### config.mk
export PLATFORM = asap7
export DESIGN_NAME = adder_rr_arbiter
export DESIGN_NICKNAME = d
export VERILOG_FILES = /design/src/rtl/adder_arb_pkg.sv /design/src/rtl/rr_arbiter.sv /design/src/rtl/adder_rr_arbiter.sv
export SDC_FILE = /design/constraint.sdc
export NUM_CORES = 1
export LEC_CHECK = 0
export ABC_CLOCK_PERIOD_IN_PS = 440
export BUFFER_PORTS_ARGS = -buffer_cell BUFx2_ASAP7_75t_R
export CAP_MARGIN = 20
export CORE_MARGIN = 1
export CORE_UTILIZATION = 35
export CORNER = BC
export CTS_CLUSTER_DIAMETER = 20
export DETAILED_ROUTE_END_ITERATION = 12
export PLACE_DENSITY = 0.58
export SLEW_MARGIN = 20
export SYNTH_ARGS = -nofsm -noshare
export SYNTH_HDL_FRONTEND = slang
export SYNTH_HIERARCHICAL = 1
export SYNTH_MINIMUM_KEEP_SIZE = 0
export SYNTH_SLANG_ARGS = --single-unit
export TNS_END_PERCENT = 5
### constraint.sdc
# times in ps, capacitances in fF
create_clock -name clk -period 440 [get_ports clk]
set_input_delay 44 -clock clk [delete_from_list [all_inputs] [get_ports clk]]
set_output_delay 44 -clock clk [all_outputs]
set_load 1 [all_outputs]
### src/rtl/adder_arb_pkg.sv
// ============================================================================
// adder_arb_pkg : shared constants and round-robin pick helper
// Rev 1.0
// ============================================================================
`default_nettype none

package adder_arb_pkg;

  localparam int C_N_REQ_DEF = 4;
  localparam int C_W_DEF     = 8;
  localparam int C_N_MAX     = 8;

  typedef struct packed {
    logic       found;
    logic [2:0] idx;
  } rr_pick_t;

  // Scans offsets from the top down so the smallest offset from ptr wins.
  function automatic rr_pick_t rr_pick(input logic [7:0] valid,
                                       input logic [2:0] ptr,
                                       input int         n);
    rr_pick_t r;
    int       j;
    r = '0;
    for (int k = C_N_MAX - 1; k >= 0; k--) begin
      if (k < n) begin
        j = int'(ptr) + k;
        if (j >= n) j = j - n;
        if (valid[j[2:0]]) begin
          r.found = 1'b1;
          r.idx   = j[2:0];
        end
      end
    end
    return r;
  endfunction

endpackage

`default_nettype wire

### src/rtl/rr_arbiter.sv
// ============================================================================
// rr_arbiter : combinational round-robin pick over N_REQ requesters
// Rev 1.0
// ============================================================================
`default_nettype none

module rr_arbiter
  import adder_arb_pkg::*;
#(
  parameter int N_REQ = C_N_REQ_DEF,
  localparam int IDW  = $clog2(N_REQ)
) (
  input  logic             i_en,
  input  logic [N_REQ-1:0] i_valid,
  input  logic [IDW-1:0]   i_ptr,
  output logic [N_REQ-1:0] o_grant,
  output logic             o_found,
  output logic [IDW-1:0]   o_idx
);

  logic [7:0] w_valid_ext;
  logic [2:0] w_ptr_ext;
  rr_pick_t   w_pick;

  always_comb begin
    w_valid_ext               = '0;
    w_valid_ext[N_REQ-1:0]    = i_valid;
    w_ptr_ext                 = '0;
    w_ptr_ext[IDW-1:0]        = i_ptr;
  end

  assign w_pick  = rr_pick(w_valid_ext, w_ptr_ext, N_REQ);
  assign o_found = i_en && w_pick.found;
  assign o_idx   = w_pick.idx[IDW-1:0];

  always_comb begin
    o_grant = '0;
    for (int i = 0; i < N_REQ; i++) begin
      o_grant[i] = o_found && (w_pick.idx == 3'(i));
    end
  end

endmodule

`default_nettype wire

### src/rtl/adder_rr_arbiter.sv
// ============================================================================
// adder_rr_arbiter : one registered W-bit adder shared round-robin by N_REQ
// requesters, with id-tagged result and a completion counter.  Rev 1.0
// ============================================================================
`default_nettype none

module adder_rr_arbiter
  import adder_arb_pkg::*;
#(
  parameter int N_REQ = C_N_REQ_DEF,
  parameter int W     = C_W_DEF,
  localparam int IDW  = $clog2(N_REQ)
) (
  input  logic               clk,
  input  logic               rst_n,
  input  logic               ena,
  input  logic [N_REQ-1:0]   req_valid,
  output logic [N_REQ-1:0]   req_ready,
  input  logic [N_REQ*W-1:0] req_a,
  input  logic [N_REQ*W-1:0] req_b,
  output logic               res_valid,
  input  logic               res_ready,
  output logic [W-1:0]       res_sum,
  output logic               res_carry,
  output logic [IDW-1:0]     res_id,
  output logic [7:0]         op_count
);

  logic [IDW-1:0] r_ptr;
  logic           r_res_valid;
  logic [W-1:0]   r_res_sum;
  logic           r_res_carry;
  logic [IDW-1:0] r_res_id;
  logic [7:0]     r_op_count;

  logic             w_slot_free;
  logic             w_grant_en;
  logic             w_found;
  logic             w_drain;
  logic [N_REQ-1:0] w_grant;
  logic [IDW-1:0]   w_idx;
  logic [W-1:0]     w_a;
  logic [W-1:0]     w_b;
  logic [W:0]       w_sum;

  // The slot may be refilled in the same cycle it drains; rst_n keeps
  // req_ready quiet while reset is held.
  assign w_slot_free = !r_res_valid || res_ready;
  assign w_grant_en  = rst_n && ena && w_slot_free;
  assign w_drain     = r_res_valid && res_ready;

  rr_arbiter #(
    .N_REQ (N_REQ)
  ) u_arb (
    .i_en    (w_grant_en),
    .i_valid (req_valid),
    .i_ptr   (r_ptr),
    .o_grant (w_grant),
    .o_found (w_found),
    .o_idx   (w_idx)
  );

  assign req_ready = w_grant;
  assign w_a       = req_a[int'(w_idx)*W +: W];
  assign w_b       = req_b[int'(w_idx)*W +: W];
  assign w_sum     = {1'b0, w_a} + {1'b0, w_b};

  always_ff @(posedge clk or negedge rst_n) begin
    if (!rst_n) begin
      r_ptr       <= '0;
      r_res_valid <= 1'b0;
      r_res_sum   <= '0;
      r_res_carry <= 1'b0;
      r_res_id    <= '0;
      r_op_count  <= '0;
    end else begin
      if (w_drain) r_op_count <= r_op_count + 8'd1;
      if (w_found) begin
        r_res_valid <= 1'b1;
        r_res_sum   <= w_sum[W-1:0];
        r_res_carry <= w_sum[W];
        r_res_id    <= w_idx;
        r_ptr       <= (w_idx == IDW'(N_REQ - 1)) ? '0 : w_idx + 1'b1;
      end else if (w_drain) begin
        r_res_valid <= 1'b0;
      end
    end
  end

  assign res_valid = r_res_valid;
  assign res_sum   = r_res_sum;
  assign res_carry = r_res_carry;
  assign res_id    = r_res_id;
  assign op_count  = r_op_count;

endmodule

`default_nettype wire

Yosys cells after proc, flatten, opt, wreduce, memory -nomap -nowiden
Index checks and enable logic that the tools add are counted.
{"block": "word_totals", "wordCells": 61, "input_bits": 72, "output_inout_bits": 24, "register_bits": 22}
{"block": "classes", "n_shift": 2, "n_lt_le_gt_ge": 8, "eq_ne": 4, "n_addsub": 10, "muxes": 19, "reduce_logical": 12}
{"op": "greater-or-equal comparator 32 x 4 -> 1 bit, second input constant", "n": 3}
{"op": "indexed part select 32 x 6 -> 8 bit", "n": 2}
{"op": "less-than comparator 3 x 4 -> 1 bit, second input constant", "n": 4}
{"op": "two-way mux 4 bit", "n": 4}
{"op": "binary-select mux 1 bit (select 3 bit)", "n": 4}
{"op": "two-way mux 3 bit", "n": 4}
{"op": "adder 8 x 8 -> 9 bit", "n": 1}
{"op": "subtractor 3 bit, second input constant", "n": 3}
{"op": "adder 8 x 1 -> 8 bit, second input constant", "n": 1}
{"op": "logical AND 1 bit", "n": 8}
{"op": "adder 2 x 2 -> 3 bit, second input constant", "n": 2}
{"op": "== test 3 x 2 -> 1 bit, second input constant", "n": 2}
{"op": "two-way mux 1 bit", "n": 6}
{"op": "adder 2 x 1 -> 3 bit, second input constant", "n": 1}
{"op": "== test 3 x 1 -> 1 bit, second input constant", "n": 1}
{"op": "greater-or-equal comparator 2 x 3 -> 1 bit, second input constant", "n": 1}
{"op": "logical NOT 3 bit", "n": 1}
{"op": "subtractor 2 x 3 -> 3 bit, second input constant", "n": 1}
{"op": "adder 2 x 1 -> 2 bit, second input constant", "n": 1}
{"op": "== test 2 bit, second input constant", "n": 1}
{"op": "two-way mux 2 bit", "n": 1}
{"op": "nonzero test 2 bit", "n": 1}
{"op": "logical NOT 1 bit", "n": 1}
{"op": "logical OR 1 bit", "n": 1}

Logic depth before layout (Yosys ltp)
Gate-level depths: netlist of the first run.
{"block": "logic_depth", "ltp_word": 11, "depth_mapped": 16, "depth_no_buf": 14}

Modules after synthesis
The synthesis of the first run kept the hierarchy.
{"module": "adder_rr_arbiter", "seq_area_each_um2": 8.340, "instances": 1, "cells_per_inst": 258, "area_each_um2": 31.551}
{"module": "rr_arbiter", "seq_area_each_um2": 0.000, "instances": 1, "cells_per_inst": 22, "area_each_um2": 1.997}

Least setup slack after synthesis of the first run
Ideal clock, no wire load.
{"block": "synth_timing", "kind": "register to register", "from": "register r_ptr[1]", "to": "register r_res_sum[6] (netlist: res_sum[6])", "slack_ps": 105.3, "required_time_ps": 425.3, "setup_time_ps": 14.7, "path_buffers": 2, "arrival_time_ps": 319.9, "period_less_slack_ps": 334.7, "path_stages_with_launch": 16, "cell_sequence": "DFFASRHQNx1 INVx1 AO21x1 AO21x1 AO22x1 INVx2 BUFx12f BUFx12f OA211x2 OR4x1 INVx1 FAx1 MAJx2 AO221x1 NAND3x1 AO31x2"}
{"block": "synth_between", "elab_chain_cells": 11}
{"element": "start: declaration", "line_no": "adder_rr_arbiter.sv:29", "source": "logic [IDW-1:0] r_ptr;"}
{"element": "start signal: assignment", "line_no": "adder_rr_arbiter.sv:83", "source": "r_ptr <= (w_idx == IDW'(N_REQ - 1)) ? '0 : w_idx + 1'b1;"}
{"element": "adder 2 x 2 -> 3 bit", "line_no": "adder_arb_pkg.sv:27", "source": "j = int'(ptr) + k;"}
{"element": "greater-or-equal comparator 32 x 4 -> 1 bit / subtractor 3 bit (equally long branches)", "line_no": "adder_arb_pkg.sv:28", "source": "if (j >= n) j = j - n;"}
{"element": "two-way mux 3 bit", "line_no": "adder_arb_pkg.sv:28"}
{"element": "binary-select mux 1 bit (select 3 bit)", "line_no": "adder_arb_pkg.sv:29", "source": "if (valid[j[2:0]]) begin"}
{"element": "two-way mux 1 bit (not written as such)", "line_no": "adder_arb_pkg.sv:29"}
{"element": "two-way mux 4 bit (3 in a row)", "line_no": "adder_arb_pkg.sv:29"}
{"element": "two-way mux 4 bit *", "line_no": "adder_arb_pkg.sv:29"}
{"element": "net w_idx[1]", "line_no": "adder_rr_arbiter.sv:41", "source": "logic [IDW-1:0] w_idx;"}
{"element": "indexed part select 32 x 6 -> 8 bit, on equally long branches", "line_no": "adder_rr_arbiter.sv:64, adder_rr_arbiter.sv:65"}
{"element": "adder 8 x 8 -> 9 bit *", "line_no": "adder_rr_arbiter.sv:66", "source": "assign w_sum = {1'b0, w_a} + {1'b0, w_b};"}
{"element": "end signal: assignment", "line_no": "adder_rr_arbiter.sv:80", "source": "r_res_sum <= w_sum[W-1:0];"}
{"element": "end: declaration", "line_no": "adder_rr_arbiter.sv:31", "source": "logic [W-1:0] r_res_sum;"}
The timed path passes the listed nets; every way through them passes the cells marked *. The select of a mux whose other input is x is not followed.
A chain may end at the register's enable or synchronous reset.

Worst setup path after layout of the first run
{"block": "layout_timing", "from": "register r_ptr[1]", "to": "register r_res_sum[5] (netlist: res_sum[5])"}
The elaborated chain is that of the path after synthesis.

==> impl_metrics.yaml, run 1 <==
route:
  detail_route.wl_per_cell_um: 1.47
  drt_iter0_markers: 65
  dr.pass1.iters: 3
  post-route-drc-count: 0
  via_count: 2661
  drtAntennaViolNets: 0
  viasPerCell: 5.78
  drt_wl_total_um: 674
grt:
  grt_first_pass_wirelength_mm: 1.14
  grt_overflow: 0
  track_usage_pct: 6.11
  grt_pass1_vias: 2635
  grt_max_degree: 35
clocking:
  numClockSinks: 22
  cts-buffers-inserted: 3
  cts_tree: "built"
  htree_levels: 1
  insertion_delay_ps: 36
  cts_resized: 0
  root_buffer: "BUFx2"
  clockBufferDepth: 2
  hold_buffers: 0
  cts_setup_buffers: 0
  path_clk_slew_ps: 30
yosys:
  synth_xor_area_share_pct: 6.21
  synth_area_leaders: "DFFASRHQNx1 25%, OA211x2 9.0%, NAND2x1 8.6%"
  synth_warnings: 33
  synth.distinct_cells: 37
  yosysSeqAreaShare_pct: 24.9
  yosys.area_share.adder_pct: 3.35
  synthFlopType: "DFFASRHQNx1"
  yosysMostFrequentCell: "INVx1"
  yosysTopAreaCell: "DFFASRHQNx1"
  synth-simple-area-share_pct: 23.3
  syn_avg_cell_area_sq_um: 0.120
  yosysTopAreaCellShare_pct: 24.9
  ys_ff_latch: 22
  synthesis.area_sq_um: 33.5
  synth_comb_area_leader: "compound AO/OA/AOI/OAI gates"
  syn_inst: 280
  synth_common_cells: "57 x INVx1, 33 x NAND2x1, 26 x OA211x2"
  postSynth.asyncResetShare_pct: 100
  synth_compound_area_share_pct: 29.9
die:
  start_util_pct: 36.5
  die_w_um: 11.8
  row_count: 35
  pin_count: 96
  die-area_sq_um: 139
  core_area_sq_um: 91.9
  die_y_um: 11.8
power:
  peakVddDrop_mv: 3.40
  total_power_w: 0.000689
  power_density_nw_per_um2: 16200
  leakagePower_nw: 23.0
sta:
  clock_skew_ps: 3.80
  layout_setup_ws_ps: 61.2
  rsz0062_at_grt: "false"
  finalSetupViolCount: 0
  worstMarginPinSlew_ps: 85.7
  finalCritPeriodShare_pct: 86.1
  finalMaxSlewViolations: 0
  min_period_ps: 379
  hold_violations: 0
  clock.fmax_ghz: 2.64
  tns_ps: 0
  relSlewSlack_pct: 73.2
placement:
  globalplace.congestion: 0.539
  dp_hpwl_um: 569
  pre_cts_ws_ps: 67.7
  dpl_cell_area_sq_um: 42.2
  portBuffers: 95
cells_and_area:
  fin_nets: 464
  syn_to_final_growth_pct: 26.5
  layout-drive-gt1-share_pct: 49.5
  diodes: 0
  post-route-cell-area_sq_um: 42.4
min_path:
  min_path_type: "input port to asynchronous set/reset pin"
critical_path:
  required_ps: 472
  critPathCaptureType: "flip-flop"
  arrival_ps: 411
  cp_max_fo: 34
  startpoint_type: "flip-flop"
  crit_type: "flip-flop to flip-flop"
job:
  maxCapViolations: 0
outcome:
  status: "finished, final reports clean"
per-layer routing:
layer / up-vias / track usage, % / wire (um)
M1: 1123 / - / -
M2: 1367 / 14.1 / 281
M3: 138 / 10.4 / 268
M4: 33 / 4.07 / 95
M5: 0 / 1.71 / 29
M6: 0 / 0 / 0
M7: - / 0 / 0
cell type report:
| class | count | area (sq um) |
|---|---|---|
| fill | 522 | 49.4 |
| inverter | 59 | 2.65 |
| timing repair buffer | 97 | 7.10 |
| tie | 22 | 0.962 |
| tap | 70 | 2.04 |
| clock buffer | 3 | 0.219 |
| multi-input combinational | 186 | 21.1 |
| clock inverter | 1 | 0.0729 |
| sequential | 22 | 8.34 |
report_power, final:
| group | switching, W | internal [W] | leakage, nW | total (W) |
|---|---|---|---|---|
| Clock | 0.0000241 | 0.0000106 | 0.179 | 0.0000348 |
| Combinational | 0.000240 | 0.000267 | 20.2 | 0.000506 |
| Sequential | 0.0000222 | 0.000126 | 2.63 | 0.000148 |
| Total | 0.000286 | 0.000403 | 23.0 | 0.000689 |
through the flow:
| step | hold slack, ps | std cells | util, % |
|---|---|---|---|
| 6_report | 10.7 | 460 | 46.2 |
| 3_3_place_gp | 38.5 | 456 | 45.9 |
| 4_1_cts | 14.6 | 460 | 46.2 |
| 3_5_place_dp | 38.8 | 456 | 45.9 |
| 2_1_floorplan | 27.1 | 301 | - |
| 5_1_grt | 15.1 | 460 | 46.2 |
cells by family (layout without fill, tap and decap cells):
logic type	count (synthesis)	after routing
and+or+nand+nor	84	84
AOI/OAI and AO/OA	81	81
buffers and inverters	71	160
DFF	22	22
xor gates and xnor gates	13	13
adders and majority gates	8	8
other	1	22
critical path, stage by stage (launching register included):
cell,delay [ps]
DFFASRHQNx1,43
INVx1,19
AO21x1,16
AO21x1,13
AO22x1,26
INVx2,32
BUFx3,44
AND2x2,28
AO211x2,20
OA211x2,30
OAI22x1,11
AOI211x1,19
OR4x1,31
OA211x2,27
cell usage in the layout (no fill, tap or decap), types with 3 or more instances in the layout:
master and count:
OR4x1 5, OA211x2 26, AND2x2 12, AO21x1 18, NOR2x1 5, DFFASRHQNx1 22
XNOR2x2 11, TIEHIx1 22, OR3x1 4, OR2x2 16, BUFx2 98, OA21x2 5
OAI21x1 12, NAND2x1 33, AO211x2 4, INVx1 57, AOI211x1 7, MAJx2 7
NOR3x1 3
registers in the layout (all words and copies together) (netlist names):
name / count
res_id: 2
res_sum: 8
op_count: 8
res_carry: 1
res_valid: 1
r_ptr: 2
worst paths after layout:
path / slack (ps) / from / to / cells past startpoint
setup / recovery: 61 / r_ptr[1]$_DFFE_PN0P_ / res_sum[5]$_DFFE_PN0P_ / 13
hold / removal: 11 / rst_n / op_count[7]$_DFFE_PN0P_ / 1
setup reg to reg: 61 / r_ptr[1]$_DFFE_PN0P_ / res_sum[5]$_DFFE_PN0P_ / 13
hold reg to reg: 38 / res_id[0]$_DFFE_PN0P_ / res_id[0]$_DFFE_PN0P_ / 1
max in group asynchronous: 407 / rst_n / res_id[1]$_DFFE_PN0P_ / 1
min in group clk: 25 / res_ready / res_valid$_DFFE_PN0P_ / 3
No activity file was read; power rests on OpenSTA's default activity.
==> inputs of run 2 (changes only) <==
- SYNTH_HIERARCHICAL: 1 -> unset
- SYNTH_MINIMUM_KEEP_SIZE: 0 -> unset
==> run 2 against run 1 <==
Against the previous run:
- routed wire length is 4.0% higher
- global-route usage is 0.36 points higher
- design area is 5.5% lower
- synthesized area is 7.5% lower
- combinational power hardly changed
==> impl_metrics.yaml, run 2 <==
cells_and_area:
  num-fill-cells: 497
  diodes: 0
  fin_nets: 441
  syn_to_final_growth_pct: 29.3
  final_common_cell: "BUFx2"
  layoutNonFillerInstCount: 435
  layout-drive-gt1-share_pct: 45.0
  post-route-cell-area_sq_um: 40.1
  mostFrequentLayoutCells: "98 x BUFx2, 57 x AND3x1, 31 x INVx1"
die:
  die_w_um: 11.4
  pin_count: 96
  core_area_sq_um: 85.8
  die-area_sq_um: 130
  start_util_pct: 36.2
  die_y_um: 11.4
  row_count: 34
grt:
  track_usage_pct: 6.46
  grt_pass1_vias: 2535
  grt_max_degree: 35
  gr-usage-m4_pct: 3.70
  grt_overflow: 0
  m3_usage_pct: 11.0
  grt_first_pass_wirelength_mm: 1.15
  grtUsagem2_pct: 15.0
  grt_busiest_layer: "M2"
sta:
  relSlewSlack_pct: 68.5
  layout_setup_ws_ps: 70.5
  finalMaxSlewViolations: 0
  finalSetupViolCount: 0
  min_period_ps: 370
  clock_skew_ps: 3.45
  worstMarginPinSlew_ps: 101
  rsz0062_at_grt: "false"
  tns_ps: 0
  finalCritPeriodShare_pct: 84.0
  clock.fmax_ghz: 2.71
  hold_violations: 0
yosys:
  synth_warnings: 1
  synth_area_leaders: "DFFASRHQNx1 27%, AND3x1 16%, AND2x2 5.4%"
  yosysMostFrequentCell: "AND3x1"
  yosysTopAreaCellShare_pct: 26.9
  synth.distinct_cells: 35
  postSynth.asyncResetShare_pct: 100
  yosysTopAreaCell: "DFFASRHQNx1"
  synth_common_cells: "57 x AND3x1, 31 x INVx1, 22 x DFFASRHQNx1"
  ys_ff_latch: 22
  syn_avg_cell_area_sq_um: 0.120
  synthesis.area_sq_um: 31.0
  syn_inst: 259
  yosysSeqAreaShare_pct: 26.9
  synthFlopType: "DFFASRHQNx1"
job:
  maxCapViolations: 0
clocking:
  htree_levels: 1
  hold_buffers: 0
  cts_resized: 0
  cts_setup_buffers: 0
  cts-buffers-inserted: 3
  insertion_delay_ps: 36
  root_buffer: "BUFx2"
  cts_tree: "built"
  path_clk_slew_ps: 28
  clockBufferDepth: 2
  numClockSinks: 22
critical_path:
  critical_path.max_stage_delay_ps: 55
  path_cells: "AND2x2 > AO21x2 > AO221x1 > AND3x1 > OR4x1 > AND2x2 > FAx1 > INVx1 > MAJx2 > AO221x1 > NAND2x1 > XOR2x2 > OA21x2"
  slowest_stage: "DFFASRHQNx1"
  cp_max_fo: 19
  arrival_ps: 396
  crit_type: "flip-flop to flip-flop"
  required_ps: 466
  critPathCaptureType: "flip-flop"
  startpoint_type: "flip-flop"
  worst-r2r-setup-slack_ps: 70
placement:
  dp_hpwl_um: 582
  globalplace.congestion: 0.521
  dp.cells: 431
  pre_cts_ws_ps: 68.9
  portBuffers: 95
  dpl_cell_area_sq_um: 39.7
route:
  drtAntennaViolNets: 0
  drt_wl_total_um: 701
  post-route-drc-count: 0
  dr.pass1.iters: 2
  via_count: 2645
  detail_route.wl_per_cell_um: 1.61
  drt_iter0_markers: 60
  viasPerCell: 6.08
power:
  power_density_nw_per_um2: 17400
  total_power_w: 0.000699
  leakagePower_nw: 23.9
  peakVddDrop_mv: 3.96
outcome:
  status: "finished, final reports clean"
min_path:
  min_path_type: "input port to asynchronous set/reset pin"
==> run 2: cell types whose count changed after synthesis, moves of 7 or more <==
cell,delta
AND3x1,+56
INVx1,-26
NAND2x1,-26
OA211x2,-22
OAI21x1,-9
OR2x2,-9
OR4x1,+9
AND2x2,+7
OR3x1,+7
==> run 2: worst paths after layout <==
kind                                       start                      end  cells after the start
setup / recovery            r_ptr[1]$_DFFE_PN0P_   res_sum[6]$_DFFE_PN0P_                     13
hold / removal                             rst_n  op_count[0]$_DFFE_PN0P_                      1
setup reg to reg            r_ptr[1]$_DFFE_PN0P_   res_sum[6]$_DFFE_PN0P_                     13
hold reg to reg            res_carry$_DFFE_PN0P_    res_carry$_DFFE_PN0P_                      1
max in group asynchronous                  rst_n   res_sum[0]$_DFFE_PN0P_                      1
min in group clk                       res_ready    res_valid$_DFFE_PN0P_                      3
==> run 2: layer usage <==
metal / wire length (um) / share of wire (%) / vias up
M7: 0 / 0 / -
M5: 32 / 4.6 / 0
M4: 93 / 13 / 35
M2: 284 / 41 / 1359
M3: 289 / 41 / 170
M1: - / - / 1081
M6: 0 / 0 / 0
==> run 2: kinds of logic after synthesis <==
family          synth area share, %
fa+ha+maj                      2.35
buf+inv                        9.16
other cells                   0.141
flops                          26.9
compound gates                 16.7
xor+xnor                       9.54
simple gates                   35.2
==> run 2: power breakdown <==
part | switching, W | internal (W) | leakage (nW) | total (W)
Combinational | 0.000235 | 0.000274 | 21.0 | 0.000509
Sequential | 0.0000215 | 0.000126 | 2.64 | 0.000148
Clock | 0.0000231 | 0.0000195 | 0.283 | 0.0000426
==> run 2: critical path, delay by kind of cell (launching register included) <==
family,cells,cell delay [ps]
XOR/XNOR,1,27
AO/OA/AOI/OAI,4,109
adder cells (fa/ha/maj),2,38
AND/OR/NAND/NOR,5,112
buffers and inverters,1,12
flip-flops,1,55
==> run 2: per-stage QoR <==
step	hold slack (ps)	utilization [%]
2_1_floorplan	27.1	-
4_1_cts	15.1	46.8
3_3_place_gp	45.9	46.3
3_5_place_dp	46.9	46.3
6_report	14.3	46.8
5_1_grt	13.4	46.8
==> run 2: area by class of cell <==
type                    instances  area, sq um  share of cell area [%]
flip-flops and latches         22         8.34                    20.8
tie cells                      22        0.962                    2.40
clock buffers                   4        0.394                   0.981
inverters                      31         1.36                    3.38
well taps                      68         1.98                    4.94
multi-input cells             189         19.8                    49.4
repair buffers                 99         7.28                    18.1
==> inputs of run 3 (changes only) <==
- ABC_AREA: unset -> 1
- ABC_CLOCK_PERIOD_IN_PS: 440 -> 310
- clock period: 440 -> 310 ps (I/O delays scaled with it)
==> run 3 against run 2 <==
Against the previous run:
- core utilization grew 2.5 points
- fmax up 7.5%
- hold slack got worse by 8.3 ps
- clock skew shrank 1.6 ps
- synthesized cell count up 35%
- global-route usage increased by 0.31 points
- design area rose by 45%
- sequential share of layout area decreased by 6.4 points
- worst setup slack got worse by 100 ps
- critical path type unchanged
- the run now ends with negative setup slack unresolved
- via count rose by 26%
- critical path depth rose by 7
==> impl_metrics.yaml, run 3 <==
yosys:
  synth.distinct_cells: 31
  synth_area_leaders: "DFFASRHQNx1 20%, AOI21x1 13%, NOR2x1 10%"
  yosysTopAreaCell: "DFFASRHQNx1"
  synth_common_cells: "53 x INVx1, 48 x AOI21x1, 48 x NOR2x1"
  ys_ff_latch: 22
  synthFlopType: "DFFASRHQNx1"
  yosysTopAreaCellShare_pct: 19.8
  synth_warnings: 1
  synthesis.area_sq_um: 42.1
  syn_inst: 350
  postSynth.asyncResetShare_pct: 100
  yosysMostFrequentCell: "INVx1"
  syn_avg_cell_area_sq_um: 0.120
  yosysSeqAreaShare_pct: 19.8
sta:
  finalSetupViolCount: 11
  relSlewSlack_pct: 79.4
  finalCritPeriodShare_pct: 111
  clock_skew_ps: 1.80
  layout_setup_ws_ps: -33.6
  tns_ps: -278
  worstMarginPinSlew_ps: 66.0
  clock.fmax_ghz: 2.91
  hold_violations: 0
  finalMaxSlewViolations: 0
  rsz0062_at_grt: "true"
  min_period_ps: 344
die:
  pin_count: 96
  die-area_sq_um: 168
  die_w_um: 13.0
  core_area_sq_um: 118
  start_util_pct: 35.7
  row_count: 40
  die_y_um: 13.0
grt:
  grt_max_degree: 23
  grt_first_pass_wirelength_mm: 1.51
  grt_pass1_vias: 3486
  track_usage_pct: 6.78
  grt_overflow: 0
placement:
  dp_hpwl_um: 825
  globalplace.congestion: 0.548
  portBuffers: 95
critical_path:
  path_cells: "BUFx6f > INVx8 > NAND2x2 > AOI21x1 > NOR2x1 > INVx1 > AOI21x1 > NAND2x2 > BUFx6f > BUFx12f > NAND3x1 > AOI21x1 > NOR2x1 > XOR2x2 > NAND2x1 > OAI21x1 > INVx1 > AOI21x1 > OAI21x1 > NAND2x1"
  cp_max_fo: 11
  worst_r2r_path_depth: 20
  cp_top_family: "buffers and inverters"
  critical_path.max_stage_delay_ps: 44
  slowest_stage: "DFFASRHQNx1"
  startpoint_type: "flip-flop"
  crit_type: "flip-flop to flip-flop"
  arrival_ps: 371
  critical_path_buf_inv_count: 6
  critPathCaptureType: "flip-flop"
  path_common_cell: "AOI21x1"
  required_ps: 337
  cp_num_cells: 20
route:
  post-route-drc-count: 0
  dr.max_layer_used: "M5"
  m2_length_um: 334
  wl_m4_um: 86
  wl_m3_um: 451
  detail_route.wl_per_cell_um: 1.49
  drtAntennaViolNets: 0
  drt_wl_total_um: 898
  via_count: 3339
  viasPerCell: 5.56
  dr.pass1.iters: 4
  drt_iter0_markers: 21
cells_and_area:
  layout-drive-gt1-share_pct: 39.9
  fin_nets: 596
  diodes: 0
  num-fill-cells: 677
  multi_input_area_sq_um: 29.4
  mostFrequentLayoutCells: "93 x BUFx2, 55 x BUFx3, 53 x INVx1"
  final_common_cell: "BUFx2"
  seq_area_sq_um: 8.34
  syn_to_final_growth_pct: 37.9
clocking:
  numClockSinks: 22
  root_buffer: "BUFx4"
  clockBufferDepth: 2
  path_clk_slew_ps: 17
  cts_tree: "built"
  cts-buffers-inserted: 3
  insertion_delay_ps: 39
  htree_levels: 1
outcome:
  violations: "negative setup slack"
  status: "finished, violations left"
job:
  maxCapViolations: 0
min_path:
  min_path_type: "input port to asynchronous set/reset pin"
[run 3: worst paths after layout]
| check | slack, ps | to | from |
|---|---|---|---|
| setup reg to reg | -34 | res_sum[7]$_DFFE_PN0P_ | r_ptr[0]$_DFFE_PN0P_ |
| max in group asynchronous | 290 | res_sum[6]$_DFFE_PN0P_ | rst_n |
| hold reg to reg | 40 | res_carry$_DFFE_PN0P_ | res_carry$_DFFE_PN0P_ |
| hold / removal | 6 | op_count[0]$_DFFE_PN0P_ | rst_n |
| min in group clk | 12 | res_valid$_DFFE_PN0P_ | res_ready |
| setup / recovery | -34 | res_sum[7]$_DFFE_PN0P_ | r_ptr[0]$_DFFE_PN0P_ |
[run 3: cells by family (layout without fill, tap and decap cells)]
| group | after synthesis | in the layout | share of synthesized area [%] |
|---|---|---|---|
| other | 1 | 22 | 0.104 |
| and+or+nand+nor | 137 | 137 | 34.1 |
| AOI/OAI and AO/OA | 98 | 98 | 27.2 |
| adders and majority gates | 2 | 2 | 0.797 |
| DFF | 22 | 22 | 19.8 |
| buffers and inverters | 71 | 221 | 10.7 |
| xor gates and xnor gates | 19 | 19 | 7.31 |
[run 3: final cells by class]
| cell class | count | share of cell area (%) |
|---|---|---|
| clock buffer | 3 | 0.528 |
| inverter | 55 | 4.37 |
| multi-input combinational | 256 | 50.7 |
| sequential | 22 | 14.4 |
| tap | 80 | 4.02 |
| tie | 22 | 1.66 |
| timing repair buffer | 163 | 24.4 |
[run 3: what timing repair did]
item / in CTS / in global routing
pin swaps: 5 / 3
gates resized for setup: 7 / 4
endpoints found under the hold margin: 0 / 0
setup endpoints to repair: 12 / 12
hold buffers: 0 / 0
setup buffers: 2 / 1
[run 3: metrics by stage]
stage / instance area, sq um / instances / hold WS, ps / worst slack (ps) / util [%]
after global placement: 56.8 / 595 / 39.6 / -27.0 / 48.2
after floorplan: 43.0 / 371 / 14.1 / -28.7 / -
final: 58.0 / 601 / 6.02 / -33.6 / 49.2
after detailed placement: 56.8 / 595 / 40.2 / -32.3 / 48.2
after CTS: 57.7 / 600 / 6.95 / -30.0 / 48.9
after global routing: 58.0 / 601 / 6.44 / -48.1 / 49.2
[run 3: layer usage]
layer	track usage [%]	up-vias
M5	1.19	0
M1	-	1431
M6	0	0
M7	0	-
M3	14.3	151
M4	2.39	44
M2	15.0	1713
Power of run 3 is not shown: default switching activity piles up to over one toggle a cycle in this logic, so the estimate is an artifact.
